[src/rtl/mem_stage_lsu.sv]
// Memory-stage load/store unit: turns EX/MEM load/store controls into a registered
// req/ack data-memory transaction, stalling the pipeline until it completes.
module mem_stage_lsu #(
  parameter int TIMEOUT_CYCLES = 255
) (
  input  logic        clk,
  input  logic        reset,
  input  logic        MemReadM,
  input  logic        MemWriteM,
  input  logic [2:0]  Funct3M,
  input  logic [31:0] ALUResultM,
  input  logic [31:0] WriteDataM,
  output logic [31:0] ReadDataM,
  output logic        StallM,
  output logic        LoadMisalignM,
  output logic        StoreMisalignM,
  output logic        AccessFaultM,
  output logic        dmem_req,
  output logic        dmem_we,
  output logic [31:0] dmem_addr,
  output logic [31:0] dmem_wdata,
  output logic [3:0]  dmem_be,
  input  logic        dmem_ack,
  input  logic [31:0] dmem_rdata,
  output logic [1:0]  fsm_state
);

  // Bus handshake: dmem_req rises one cycle after IDLE accepts an access and stays
  // high with a stable payload until dmem_ack is sampled high (or the timeout fires).
  typedef enum logic [1:0] {IDLE = 2'd0, WAIT = 2'd1, DONE = 2'd2} state_t;

  localparam logic [15:0] TO_LAST = 16'(TIMEOUT_CYCLES - 1);

  state_t      state_q, state_d;
  logic        access, legal, aligned;
  logic        start, ack_hit, timeout;
  logic [3:0]  be_d;
  logic [31:0] wdata_d;
  logic [2:0]  f3_q;
  logic [1:0]  off_q;
  logic [15:0] cnt_q;
  logic        timed_out_q;

  assign fsm_state = state_q;
  assign access    = MemReadM | MemWriteM;

  function automatic logic [31:0] fmt_load(input logic [2:0] f3, input logic [1:0] off,
                                           input logic [31:0] w);
    logic [31:0] sh;
    logic [7:0]  b;
    logic [15:0] h;
    sh = w >> {off, 3'b000};
    b  = sh[7:0];
    h  = off[1] ? w[31:16] : w[15:0];
    case (f3)
      3'b000:  fmt_load = {{24{b[7]}}, b};
      3'b001:  fmt_load = {{16{h[15]}}, h};
      3'b100:  fmt_load = {24'b0, b};
      3'b101:  fmt_load = {16'b0, h};
      default: fmt_load = w;
    endcase
  endfunction

  always_comb begin
    if (MemWriteM) legal = Funct3M inside {3'b000, 3'b001, 3'b010};
    else           legal = Funct3M inside {3'b000, 3'b001, 3'b010, 3'b100, 3'b101};
    case (Funct3M[1:0])
      2'b01:   aligned = ~ALUResultM[0];
      2'b10:   aligned = (ALUResultM[1:0] == 2'b00);
      default: aligned = 1'b1;
    endcase
    be_d    = 4'b1111;
    wdata_d = 32'b0;
    if (MemWriteM) begin
      case (Funct3M[1:0])
        2'b00: begin
          be_d    = 4'b0001 << ALUResultM[1:0];
          wdata_d = {4{WriteDataM[7:0]}};
        end
        2'b01: begin
          be_d    = ALUResultM[1] ? 4'b1100 : 4'b0011;
          wdata_d = {2{WriteDataM[15:0]}};
        end
        default: wdata_d = WriteDataM;
      endcase
    end
  end

  always_ff @(posedge clk or posedge reset) begin
    if (reset) state_q <= IDLE;
    else       state_q <= state_d;
  end

  always_comb begin
    state_d        = state_q;
    StallM         = 1'b0;
    LoadMisalignM  = 1'b0;
    StoreMisalignM = 1'b0;
    AccessFaultM   = 1'b0;
    start          = 1'b0;
    ack_hit        = 1'b0;
    timeout        = 1'b0;
    case (state_q)
      IDLE: begin
        if (access) begin
          if ((MemReadM & MemWriteM) | ~legal) begin
            AccessFaultM = 1'b1;
          end else if (!aligned) begin
            LoadMisalignM  = MemReadM;
            StoreMisalignM = MemWriteM;
          end else begin
            start   = 1'b1;
            StallM  = 1'b1;
            state_d = WAIT;
          end
        end
      end
      WAIT: begin
        StallM = 1'b1;
        if (dmem_ack) begin
          ack_hit = 1'b1;
          state_d = DONE;
        end else if (cnt_q == TO_LAST) begin
          timeout = 1'b1;
          state_d = DONE;
        end
      end
      DONE: begin
        // EX/MEM still holds the finished instruction here, so never restart it.
        AccessFaultM = timed_out_q;
        state_d      = IDLE;
      end
      default: state_d = IDLE;
    endcase
    if (reset) begin
      StallM         = 1'b0;
      LoadMisalignM  = 1'b0;
      StoreMisalignM = 1'b0;
      AccessFaultM   = 1'b0;
    end
  end

  always_ff @(posedge clk or posedge reset) begin
    if (reset) begin
      dmem_req    <= 1'b0;
      dmem_we     <= 1'b0;
      dmem_addr   <= 32'b0;
      dmem_wdata  <= 32'b0;
      dmem_be     <= 4'b0;
      ReadDataM   <= 32'b0;
      f3_q        <= 3'b0;
      off_q       <= 2'b0;
      cnt_q       <= 16'b0;
      timed_out_q <= 1'b0;
    end else begin
      if (start) begin
        dmem_req   <= 1'b1;
        dmem_we    <= MemWriteM;
        dmem_addr  <= {ALUResultM[31:2], 2'b00};
        dmem_wdata <= wdata_d;
        dmem_be    <= be_d;
        f3_q       <= Funct3M;
        off_q      <= ALUResultM[1:0];
        cnt_q      <= 16'b0;
      end
      if (state_q == WAIT) cnt_q <= cnt_q + 16'd1;
      if (ack_hit) begin
        dmem_req  <= 1'b0;
        ReadDataM <= dmem_we ? 32'b0 : fmt_load(f3_q, off_q, dmem_rdata);
      end
      if (timeout) begin
        dmem_req    <= 1'b0;
        ReadDataM   <= 32'b0;
        timed_out_q <= 1'b1;
      end
      if (state_q == DONE) begin
        cnt_q       <= 16'b0;
        timed_out_q <= 1'b0;
      end
    end
  end

endmodule

[config.mk]
export PLATFORM = ihp-sg13g2
export DESIGN_NAME = mem_stage_lsu
export DESIGN_NICKNAME = d
export VERILOG_FILES = /design/src/rtl/mem_stage_lsu.sv
export SDC_FILE = /design/constraint.sdc
export NUM_CORES = 1
export LEC_CHECK = 0
export BUFFER_PORTS_ARGS = -buffer_cell sg13g2_buf_4
export CAP_MARGIN = 20
export CORE_UTILIZATION = 35
export DETAILED_ROUTE_END_ITERATION = 8
export HOLD_SLACK_MARGIN = 0.12
export PLACE_DENSITY = 0.6
export SLEW_MARGIN = 20
export SYNTH_ARGS = -nofsm -noshare
export SYNTH_HDL_FRONTEND = slang
export SYNTH_SLANG_ARGS = --single-unit
[constraint.sdc]
create_clock -name clk -period 3.2 [get_ports clk]
set_input_delay 0.32 -clock clk [delete_from_list [all_inputs] [get_ports clk]]
set_output_delay 0.32 -clock clk [all_outputs]
set_load 0.05 [all_outputs]
[ihp-sg13g2_excerpts/config.mk]
# From ihp-sg13g2/config.mk (excerpt)
# A value set with ?= is a default, which the design's own settings replace.
export DONT_USE_CELLS += \
sg13g2_lgcp_1 \
sg13g2_sighold \
sg13g2_slgcp_1 \
sg13g2_dfrbp_2
export IO_PLACER_V ?= Metal2
export IO_PLACER_H ?= Metal3
export CORE_MARGIN ?= 17.5
export PLACE_DENSITY ?= 0.65
export MIN_ROUTING_LAYER    ?= Metal2
export MAX_ROUTING_LAYER    ?= Metal5
[ihp-sg13g2_excerpts/tech.lef]
# From ihp-sg13g2/lef/sg13g2_tech.lef (excerpt)
LAYER Metal1
  TYPE ROUTING ;
  DIRECTION HORIZONTAL ;
  PITCH 0.42 ;
  WIDTH 0.16 ;
END Metal1
LAYER Metal2
  TYPE ROUTING ;
  DIRECTION VERTICAL ;
  PITCH 0.48 ;
  WIDTH 0.20 ;
END Metal2
LAYER Metal3
  TYPE ROUTING ;
  DIRECTION HORIZONTAL ;
  PITCH 0.42 ;
  WIDTH 0.20 ;
END Metal3
LAYER Metal4
  TYPE ROUTING ;
  DIRECTION VERTICAL ;
  PITCH 0.48 ;
  WIDTH 0.20 ;
END Metal4
LAYER Metal5
  TYPE ROUTING ;
  DIRECTION HORIZONTAL ;
  PITCH 0.42 ;
  WIDTH 0.20 ;
END Metal5
# From ihp-sg13g2/lef/sg13g2_stdcell.lef (excerpt)
SITE CoreSite
  CLASS CORE ;
  SIZE 0.48 BY 3.78 ;
END CoreSite
[ihp-sg13g2_excerpts/setRC.tcl]
# From ihp-sg13g2/setRC.tcl (excerpt)
# kohm/um and pF/um, for estimates until the routed wires are extracted.
set_layer_rc -layer Metal2 -resistance 2.53519E-03 -capacitance 1.69121E-04
set_layer_rc -layer Metal3 -resistance 1.54329E-03 -capacitance 1.82832E-04
set_layer_rc -layer Metal4 -resistance 6.31424E-04 -capacitance 1.66454E-04
set_layer_rc -layer Metal5 -resistance 6.84051E-04 -capacitance 8.57431E-05
set_wire_rc -signal -resistance 2.07259E-03 -capacitance 1.73072E-04
set_wire_rc -clock -resistance 2.48603E-03 -capacitance 1.44812E-04
[ihp-sg13g2_excerpts/cells.lib]
/* Parts of the Liberty data used for synthesis and timing (excerpt, values as in the source).
   Cells: for some kinds of gate, the type with the most instances after synthesis (run 1). Some
   cells of the worst setup path after layout (run 1) are included. Some of that path's arcs have
   their delay table, with only the index points near the path's slews and loads. Where several
   tables fit an arc's edges, the slowest sets its delay; tables that set no delay on this path are
   left out. Further tables are examples, with their first few index points only. Everything else is
   left out. */
/* ihp-sg13g2/lib/sg13g2_stdcell_typ_1p20V_25C.lib */
library (sg13g2_stdcell_typ_1p20V_25C) {
  delay_model : table_lookup;
  capacitive_load_unit (1,pf);
  leakage_power_unit : "1pW";
  time_unit : "1ns";
  voltage_unit : "1V";
  nom_temperature : 25;
  nom_voltage : 1.2;
  operating_conditions (sg13g2_stdcell_typ_1p20V_25C) {
    process : 1;
    temperature : 25;
    voltage : 1.2;
  }
  lu_table_template (TIMING_DELAY_7x7ds1) {
    variable_1 : input_net_transition;
    variable_2 : total_output_net_capacitance;
  }
  power_lut_template (passive_POWER_7x1ds1) {
    variable_1 : input_transition_time;
  }
  cell (sg13g2_a21oi_1) {
    area : 9.072;
    pin (Y) {
      direction : "output";
      function : "!((A1*A2)+B1)";
      timing () {
        related_pin : "A1";
        timing_sense : negative_unate;
        timing_type : combinational;
        cell_rise (TIMING_DELAY_7x7ds1) {
          index_1 ("0.174, 0.3294, 0.6408");
          index_2 ("0.001, 0.0234");
          values ( \
            "0.0867366, 0.238452", \
            "0.104241, 0.286579", \
            "0.123357, 0.362764" \
          );
        }
      }
    }
    pin (A1) {
      direction : "input";
      capacitance : 0.00301392;
    }
    pin (A2) {
      direction : "input";
      capacitance : 0.00304949;
    }
    pin (B1) {
      direction : "input";
      capacitance : 0.00287829;
    }
  }
  cell (sg13g2_a221oi_1) {
    area : 14.5152;
    pin (Y) {
      direction : "output";
      function : "!((A1*A2)+(B1*B2)+C1)";
      timing () {
        related_pin : "B1";
        timing_sense : negative_unate;
        timing_type : combinational;
        when : "(A1 * !A2 * B2 * !C1)";
        cell_rise (TIMING_DELAY_7x7ds1) {
          index_1 ("0.0186, 0.0966");
          index_2 ("0.001, 0.0234, 0.039");
          values ( \
            "0.0954356, 0.296232, 0.433787", \
            "0.122105, 0.32595, 0.464102" \
          );
        }
      }
    }
    pin (A1) {
      direction : "input";
      capacitance : 0.00296655;
    }
    pin (A2) {
      direction : "input";
      capacitance : 0.00300247;
    }
    pin (B1) {
      direction : "input";
      capacitance : 0.00292453;
    }
    pin (B2) {
      direction : "input";
      capacitance : 0.00302059;
    }
    pin (C1) {
      direction : "input";
      capacitance : 0.0028559;
    }
  }
  cell (sg13g2_buf_1) {
    area : 7.2576;
    pin (X) {
      direction : "output";
      function : "A";
      timing () {
        related_pin : "A";
        timing_sense : positive_unate;
        timing_type : combinational;
        cell_rise (TIMING_DELAY_7x7ds1) {
          index_1 ("0.0186, 0.0966");
          index_2 ("0.039, 0.0648");
          values ( \
            "0.158891, 0.230819", \
            "0.192875, 0.26469" \
          );
        }
      }
    }
    pin (A) {
      direction : "input";
      capacitance : 0.00226339;
    }
  }
  cell (sg13g2_buf_4) {
    area : 14.5152;
    pin (X) {
      direction : "output";
      function : "A";
      timing () {
        related_pin : "A";
        timing_sense : positive_unate;
        timing_type : combinational;
        cell_rise (TIMING_DELAY_7x7ds1) {
          index_1 ("0.0186, 0.0966, 0.174");
          index_2 ("0.001, 0.0936");
          values ( \
            "0.0708627, 0.146472", \
            "0.112562, 0.189354", \
            "0.142069, 0.221334" \
          );
        }
      }
    }
    pin (A) {
      direction : "input";
      capacitance : 0.00370215;
    }
  }
  cell (sg13g2_dfrbpq_1) {
    area : 48.9888;
    cell_leakage_power : 510.516;
    pin (Q) {
      direction : "output";
      function : "IQ";
    }
    pin (CLK) {
      direction : "input";
      capacitance : 0.00276968;
      internal_power () {
        rise_power (passive_POWER_7x1ds1) {
          index_1 ("0.0186, 0.0966, 0.174");
          values ( \
            "0.0110468, 0.0106605, 0.0106869" \
          );
        }
      }
    }
    pin (D) {
      direction : "input";
      capacitance : 0.00141962;
    }
    pin (RESET_B) {
      direction : "input";
      capacitance : 0.00508666;
    }
    ff (IQ,IQN) {
      clear : "RESET_B'";
      clocked_on : "CLK";
      next_state : "D";
    }
  }
  cell (sg13g2_mux2_1) {
    area : 18.144;
    cell_leakage_power : 246.339;
    pin (X) {
      direction : "output";
      function : "(!S*A0)+(S*A1)";
    }
    pin (A0) {
      direction : "input";
      capacitance : 0.00278055;
    }
    pin (A1) {
      direction : "input";
      capacitance : 0.00288461;
    }
    pin (S) {
      direction : "input";
      capacitance : 0.00505031;
    }
  }
  cell (sg13g2_nand2_1) {
    area : 7.2576;
    cell_leakage_power : 81.2456;
    pin (Y) {
      direction : "output";
      function : "!(A*B)";
    }
    pin (A) {
      direction : "input";
      capacitance : 0.00288593;
    }
    pin (B) {
      direction : "input";
      capacitance : 0.00297812;
    }
  }
  cell (sg13g2_nand3_1) {
    area : 9.072;
    pin (Y) {
      direction : "output";
      function : "!(A*B*C)";
      timing () {
        related_pin : "B";
        timing_sense : negative_unate;
        timing_type : combinational;
        cell_fall (TIMING_DELAY_7x7ds1) {
          index_1 ("0.0966, 0.174, 0.3294");
          index_2 ("0.0234, 0.039, 0.0648, 0.108");
          values ( \
            "0.223065, 0.316535, 0.470481, 0.727995", \
            "0.254611, 0.349713, 0.504202, 0.761771", \
            "0.308527, 0.411013, 0.569884, 0.82877" \
          );
        }
      }
    }
    pin (A) {
      direction : "input";
      capacitance : 0.00287977;
    }
    pin (B) {
      direction : "input";
      capacitance : 0.00300949;
    }
    pin (C) {
      direction : "input";
      capacitance : 0.00297917;
    }
  }
  cell (sg13g2_xor2_1) {
    area : 14.5152;
    pin (X) {
      direction : "output";
      function : "(A^B)";
      timing () {
        related_pin : "A";
        timing_sense : non_unate;
        timing_type : combinational;
        cell_fall (TIMING_DELAY_7x7ds1) {
          index_1 ("0.174, 0.3294, 0.6408");
          index_2 ("0.001, 0.0234");
          values ( \
            "0.0923282, 0.208669", \
            "0.118799, 0.262004", \
            "0.154681, 0.345618" \
          );
        }
      }
    }
    pin (A) {
      direction : "input";
      capacitance : 0.00574527;
    }
    pin (B) {
      direction : "input";
      capacitance : 0.00513561;
    }
  }
}
=== Use of the excerpt's cells after synthesis (run 1) ===
{| class="wikitable"
|+ Instances and area
! library cell !! count !! area of all instances (um^2)
|-
| dfrbpq_1 || 124 || 6,074.6
|-
| nand2_1 || 108 || 783.8
|-
| mux2_1 || 62 || 1,124.9
|-
| a21oi_1 || 42 || 381.0
|-
| buf_1 || 26 || 188.7
|-
| nand3_1 || 15 || 136.1
|-
| buf_4 || 8 || 116.1
|-
| xor2_1 || 5 || 72.6
|-
| a221oi_1 || 2 || 29.0
|-
| other types (23) || 262 || 2,744.2
|-
| total || 654 || 11,651.1
|}

=== Worst setup path after layout (run 1), arc by arc ===
Extracted parasitics: loads include the wires, and delays are computed at the effective capacitance, not at the whole load.

* Path type: input-to-output
* Arrival at the input port: 0.3200 ns

{| class="wikitable"
|+ Arcs
! library cell !! timing arc !! transitions !! input wire delay (ns) !! slew at the input (ns) !! fanout !! load capacitance (pF) !! arc delay (ns)
|-
| buf_4 || A->X || rise->rise || 0.0000 || 0.0001 || 2 || 0.0066 || 0.0655
|-
| buf_1 || A->X || rise->rise || 0.0001 || 0.0235 || 8 || 0.0448 || 0.1764
|-
| xor2_1 || A->X || rise->fall || 0.0013 || 0.1875 || 2 || 0.0075 || 0.1289
|-
| a221oi_1 || B1->Y || fall->rise || 0.0000 || 0.0819 || 2 || 0.0096 || 0.1952
|-
| nand3_1 || B->Y || rise->fall || 0.0001 || 0.1820 || 8 || 0.0474 || 0.4026
|-
| a21oi_1 || A1->Y || fall->rise || 0.0003 || 0.4116 || 1 || 0.0092 || 0.1820
|-
| buf_4 || A->X || rise->rise || 0.0001 || 0.1349 || 1 || 0.0580 || 0.1740
|}

* Arrival time: 1.6483 ns
* Data required time: 2.8800 ns
* Path slack: 1.2317 ns

==> results.sh, run 1 <==
export IMPL_crit_family="buffers and inverters"
export IMPL_synth_distinct_cells=32
export IMPL_h_tree_depth=5
export IMPL_seqPwrFrac_pct=41.4
export IMPL_cp_start_kind="input pin"
export IMPL_antenna_found_initial=0
export IMPL_drt_wl_total_um=28300
export IMPL_ys_seq_elements=124
export IMPL_routedWlPerCell_um=29.6
export IMPL_cts_buffers=49
export IMPL_timing_rr_end="dmem_wdata[6]$_DFFE_PP0P_"
export IMPL_dp_hpwl_um=22900
export IMPL_path_buf_inv=3
export IMPL_critPathKind="input pin to output pin"
export IMPL_cp_required_ps=2880
export IMPL_worstPathArrival_ps=1650
export IMPL_ir_worst_vdd_mv=5.09
export IMPL_timing_critical_path_mode_cell="buf_4"
export IMPL_ios=212
export IMPL_die_width_um=217
export IMPL_powerDensity_nw_per_um2=442
export IMPL_totalPowerFinal_uw=7270
export IMPL_cts_sinks=124
export IMPL_max_stage_delay_ps=400
export IMPL_start_util_pct=36.1
export IMPL_hold_start="WriteDataM[0]"
export IMPL_crit_chain="buf_4 > buf_1 > xor2_1 > a221oi_1 > nand3_1 > a21oi_1 > buf_4"
export IMPL_reg2reg_depth=8
export IMPL_holdPathEnd="dmem_wdata[0]$_DFFE_PP0P_"
export IMPL_synthCells=654
export IMPL_via_count=5486
export IMPL_p_int_uw=5170
export IMPL_port_buffers=209
export IMPL_finalCritPeriodShare_pct=61.5
export IMPL_swShare_pct=28.9
export IMPL_die_h_um=217
export IMPL_power_frac_comb_pct=30.2
export IMPL_place_gp_congestion=0.602
export IMPL_grt_max_degree=17
export IMPL_drcViolationCount=0
export IMPL_cp_max_fo=8
export IMPL_holdBufCountCts=0
export IMPL_drv_fanout=1
export IMPL_layout_nets=1056
export IMPL_cts_tree="built"
export IMPL_grt_pass1_wl_um=42500
export IMPL_taps=0
export IMPL_r2r_start="fsm_state[1]$_DFFE_PP0P_"
export IMPL_gr_usage_all_layers_pct=7.93
export IMPL_synth_avg_cell_area_um2=17.8
export IMPL_synth_warnings=1
export IMPL_syn_to_final_growth_pct=41.1
export IMPL_drt_iter0_markers=291
export IMPL_grt_overflow_total=0
export IMPL_antenna_left=0
export IMPL_core_area_um2=32300
export IMPL_cts_resized=0
export IMPL_clkTransAtPathRegs_ps=20
export IMPL_rsz0062_at_grt="false"
export IMPL_n_antenna_cell=0
export IMPL_vias_per_cell=5.75
export IMPL_syn_area_um2=11700
export IMPL_fin_util_pct=50.9
export IMPL_cts_root_buffer="buf_8"
export IMPL_tightest_slew_ps=425
export IMPL_endpoint_kind="output pin"
export IMPL_num_rows=47
export IMPL_firstDrtPassIters=4
export IMPL_slew_headroom_pct=83.1
export IMPL_clockPowerShare_pct=28.5
export IMPL_setup_viol=0
export IMPL_dieArea_um2=47300
export IMPL_ys_seq_area_share_pct=52.1
export IMPL_p_switching_uw=2100
export IMPL_cpMaxStageDelayCell="nand3_1"
export IMPL_drv_cap=0
export IMPL_clockBufferDepth=3
export IMPL_finalHoldViolCount=0
export IMPL_holdWs_ps=146
export IMPL_clk_latency_ps=360
export IMPL_fmax_mhz=508
export IMPL_fin_skew_ps=6.82
export IMPL_post_route_min_period_ps=1970
export IMPL_r2r_slack_ps=1550
export IMPL_fin_setup_tns_ps=0
export IMPL_whs_path_depth=3
export IMPL_p_leak_uw=1.13
export IMPL_hp_class="input pin to flip-flop"
export IMPL_grt_pass1_vias=5984
export IMPL_post_cts_setup_buffer_count=0
export IMPL_violations="fanout limit"
export IMPL_drv_slew=0
export IMPL_status="complete, but fails checks"
export IMPL_drive_gt1_share_pct=27.3
registers in the layout, indices dropped and copies added, names as in the netlist:
signal,cells
dmem_req,1
cnt_q,16
off_q,2
timed_out_q,1
dmem_addr,30
fsm_state,2
dmem_wdata,32
f3_q,3
dmem_we,1
ReadDataM,32
dmem_be,4
metal layers:
metal   wire [um]  vias to the layer above  GRT usage [%]
Metal1          -                     2955              -
Metal5          0                        -              0
Metal2      13600                     2482           17.4
Metal3      14500                       49           14.6
Metal4        214                        0              0
power groups by stage:
stage	Clock [uW]	Combinational [uW]	Sequential, uW
floorplan	0	650	3720
global placement	0	2190	3030
detailed placement	0	2200	3030
CTS	2090	2200	3020
global route	2170	2320	3060
finish	2070	2190	3010
final cells by class:
type | instances | area [um^2]
multi-input cells | 451 | 4850
fillers | 1850 | 15900
repair buffers | 304 | 3870
tie cells | 2 | 14.5
clock buffers | 49 | 1500
clock inverters | 4 | 21.8
flip-flops and latches | 124 | 6070
inverters | 20 | 109
worst max path at each step:
stage	from	endpoint	slack [ps]	cells past startpoint
global route	Funct3M[0]	StallM	1110	7
global placement	Funct3M[0]	dmem_addr[28]$_DFFE_PP0P_	1140	9
CTS	Funct3M[0]	StallM	1220	7
finish	Funct3M[0]	StallM	1230	7
floorplan	reset	ReadDataM[0]$_DFFE_PP0P_	550	1
detailed placement	Funct3M[0]	dmem_wdata[6]$_DFFE_PP0P_	1050	11
worst reg2reg max path: cells and delay by family (launching register included):
kind	cells	stage delay, ps
flops	1	190
buf+inv	4	600
compound gates	1	50
simple gates	3	680
cell families (layout without fill, tap and decap cells):
kind of cell,after synthesis,count (layout),share of synthesized area (%)
other,1,2,0.0623
AO/OA/AOI/OAI,167,167,14.7
multiplexers,64,64,10.3
buffers and inverters,78,377,6.17
AND/OR/NAND/NOR,205,205,14.8
flip-flops,124,124,52.1
XOR/XNOR,15,15,1.87
through the flow:
| step | instances | area (um^2) | worst slack, ps |
|---|---|---|---|
| 2_1_floorplan | 655 | 11700 | 550 |
| 3_3_place_gp | 885 | 14700 | 1140 |
| 3_5_place_dp | 885 | 14700 | 1050 |
| 4_1_cts | 938 | 16200 | 1220 |
| 5_1_grt | 954 | 16400 | 1110 |
| 6_report | 954 | 16400 | 1230 |
synthesized netlist by cell type, drive strengths merged:
| cell type | instances | area share (%) |
|---|---|---|
| buf | 58 | 5.2 |
| nand2 | 108 | 6.7 |
| nor2 | 7 | 0.47 |
| and4 | 2 | 0.25 |
| mux2 | 62 | 9.7 |
| nand3b | 2 | 0.22 |
| tielo | 1 | 0.062 |
| nor4 | 4 | 0.37 |
| inv | 20 | 0.93 |
| a21o | 38 | 4.1 |
| nand2b | 3 | 0.23 |
| dfrbpq | 124 | 52 |
| and3 | 5 | 0.55 |
| o21ai | 60 | 4.7 |
| xor2 | 5 | 0.62 |
| or3 | 2 | 0.22 |
| nand3 | 15 | 1.2 |
| or2 | 9 | 0.70 |
| nor3 | 5 | 0.39 |
| nor2b | 30 | 2.4 |
| xnor2 | 10 | 1.2 |
| nand4 | 8 | 0.75 |
| and2 | 5 | 0.39 |
| mux4 | 2 | 0.65 |
| a22oi | 25 | 2.3 |
| a221oi | 2 | 0.25 |
| a21oi | 42 | 3.3 |
cell usage in the layout, fill, tap and decap left out, drive strengths merged, types with 10 or more instances in the layout:
master / Yosys / routed
mux2: 62 / 62
inv: 20 / 24
dlygate4sd3: 0 / 16
a22oi: 25 / 25
buf: 58 / 337
nand3: 15 / 15
a21oi: 42 / 42
nand2: 108 / 108
o21ai: 60 / 60
nor2b: 30 / 30
a21o: 38 / 38
dfrbpq: 124 / 124
xnor2: 10 / 10
(Power assumes the default switching activity.)
==> inputs of run 2 (changes only) <==
Clock period 3.2 ns to 1.9 ns, I/O delays scaled along.
==> run 2 against run 1 <==
  * Largest power group unchanged
  * Total power rose by 70%
  * The run still ends with fanout limit unresolved
  * Global-route usage rose by 0.52 points
  * Die area did not move
  * Sequential power rose by 68%
  * Register-to-register slack got worse by 1100 ps
  * Critical path depth rose by 1
  * Worst setup slack got worse by 1100 ps
  * First-iteration DRC count fell by 25%
  * Design area rose by 7.4%
  * Wire length rose by 5.9%
  * Clock power rose by 68%
==> results.sh, run 2 (synthesis gave the netlist of run 1 again) <==
export IMPL_status="complete, but fails checks"
export IMPL_violations="fanout limit"
export IMPL_powerDensity_nw_per_um2=699
export IMPL_taps=0
export IMPL_fmax_mhz=574
export IMPL_hp_class="input pin to flip-flop"
export IMPL_antenna_left=0
export IMPL_critPathKind="input pin to output pin"
export IMPL_tightest_slew_ps=491
export IMPL_drv_cap=0
export IMPL_drive_gt1_share_pct=25.6
export IMPL_place_gp_congestion=0.601
export IMPL_grt_pass1_wl_um=45800
export IMPL_stdcell_area_um2=17700
export IMPL_ios=212
export IMPL_timing_rr_end="ReadDataM[9]$_DFFE_PP0P_"
export IMPL_reg_top3="ReadDataM x32, dmem_wdata x32, dmem_addr x30"
export IMPL_reg2reg_depth=7
export IMPL_cts_root_buffer="buf_8"
export IMPL_cp_start_kind="input pin"
export IMPL_finalHoldViolCount=0
export IMPL_dp_hpwl_um=22900
export IMPL_syn_to_final_growth_pct=51.6
export IMPL_gr_usage_all_layers_pct=8.45
export IMPL_cts_resized=0
export IMPL_cts_sinks=124
export IMPL_drt_wl_total_um=29900
export IMPL_core_area_um2=32300
export IMPL_holdPathEnd="dmem_wdata[18]$_DFFE_PP0P_"
export IMPL_antenna_found_initial=0
export IMPL_ir_worst_vdd_mv=7.20
export IMPL_grt_max_degree=17
export IMPL_clockBufferDepth=3
export IMPL_clkTransAtPathRegs_ps=20
export IMPL_p_leak_uw=1.09
export IMPL_num_rows=47
export IMPL_layout_nets=1132
export IMPL_cp_required_ps=1710
export IMPL_port_buffers=209
export IMPL_wl_metal3_um=14800
export IMPL_fin_skew_ps=7.97
export IMPL_final_common_cell="buf_4"
export IMPL_rsz0062_at_grt="false"
export IMPL_endpoint_kind="output pin"
export IMPL_r2r_slack_ps=450
export IMPL_wl_metal4_um=277
export IMPL_drv_fanout=1
export IMPL_fin_setup_tns_ps=0
export IMPL_grt_overflow_total=0
export IMPL_whs_path_depth=4
export IMPL_h_tree_depth=5
export IMPL_routedWlPerCell_um=29.1
export IMPL_fill_cells=1696
export IMPL_dieArea_um2=47300
export IMPL_worstPathArrival_ps=1550
export IMPL_post_route_min_period_ps=1740
export IMPL_hold_start="WriteDataM[18]"
export IMPL_clk_latency_ps=370
export IMPL_finalCritPeriodShare_pct=91.6
export IMPL_cp_max_fo=7
export IMPL_grt_pass1_vias=6470
export IMPL_drv_slew=0
export IMPL_slew_headroom_pct=80.4
export IMPL_holdWs_ps=139
export IMPL_drt_iter0_markers=217
export IMPL_vias_per_cell=5.64
export IMPL_metal2_length_um=14900
export IMPL_layout_common_cells="buf_4, dfrbpq_1, nand2_1"
export IMPL_firstDrtPassIters=4
export IMPL_r2r_start="cnt_q[4]$_DFFE_PP0P_"
export IMPL_cts_tree="built"
export IMPL_start_util_pct=36.1
export IMPL_setup_viol=0
export IMPL_n_antenna_cell=0
export IMPL_via_count=5807
export IMPL_die_h_um=217
export IMPL_cts_buffers=49
export IMPL_die_width_um=217
export IMPL_dpl_cell_area_um2=14700
export IMPL_drcViolationCount=0
[run 2: cell types whose count changed in the layout (fill, tap and decap cells not counted), sizes merged]
cell and change:
buf +4, dlygate4sd3 +72
[run 2: timing repair]
item                                    in CTS  in global routing
endpoints found under the hold margin       91                  0
endpoints found under the setup margin       0                  1
setup buffers                                0                  1
hold buffers                                88                  0
[run 2: worst max path at each step]
stage                    start  slack [ps]                   endpoint
finish              Funct3M[1]         160                     StallM
global route        Funct3M[1]          60               AccessFaultM
CTS                 Funct3M[1]         110                     StallM
detailed placement  Funct3M[0]         410  dmem_addr[27]$_DFFE_PP0P_
global placement    Funct3M[0]         430  dmem_addr[29]$_DFFE_PP0P_
floorplan                reset         410   ReadDataM[0]$_DFFE_PP0P_
[run 2: metrics by stage]
stage	worst slack, ps	power [uW]	cells	utilization (%)
6_report	159	12400	1030	54.7
5_1_grt	58.1	12900	1030	54.7
3_5_place_dp	408	8810	888	45.5
4_1_cts	105	12400	1029	54.6
3_3_place_gp	434	8800	888	45.5
2_1_floorplan	415	7350	655	-
[run 2: worst max-delay path, stage by stage]
cell           delay [ps]
dlygate4sd3_1         380
buf_4                 100
xor2_1                110
a221oi_1              180
nand3_1               130
buf_1                 150
a21oi_1               150
buf_4                 170
[run 2: power breakdown]
group / switching [uW] / total (uW) / internal [uW]
Clock: 986 / 3480 / 2500
Combinational: 2220 / 3800 / 1580
Sequential: 360 / 5070 / 4710
Total: 3570 / 12400 / 8780
[run 2: layer usage]
metal	share of wire [%]	global-route usage, %	vias up
Metal2	50	19.4	2661
Metal3	49	14.8	46
Metal5	0	0	-
Metal1	-	-	3100
Metal4	0.92	0.0279	0
[run 2: final cells by class]
class,instances,area [um^2],area share (%)
clock inverters,4,21.8,0.123
multi-input cells,451,4850,27.5
tie cells,2,14.5,0.0822
inverters,20,111,0.626
clock buffers,49,1500,8.51
repair buffers,380,5090,28.8
flip-flops and latches,124,6070,34.4
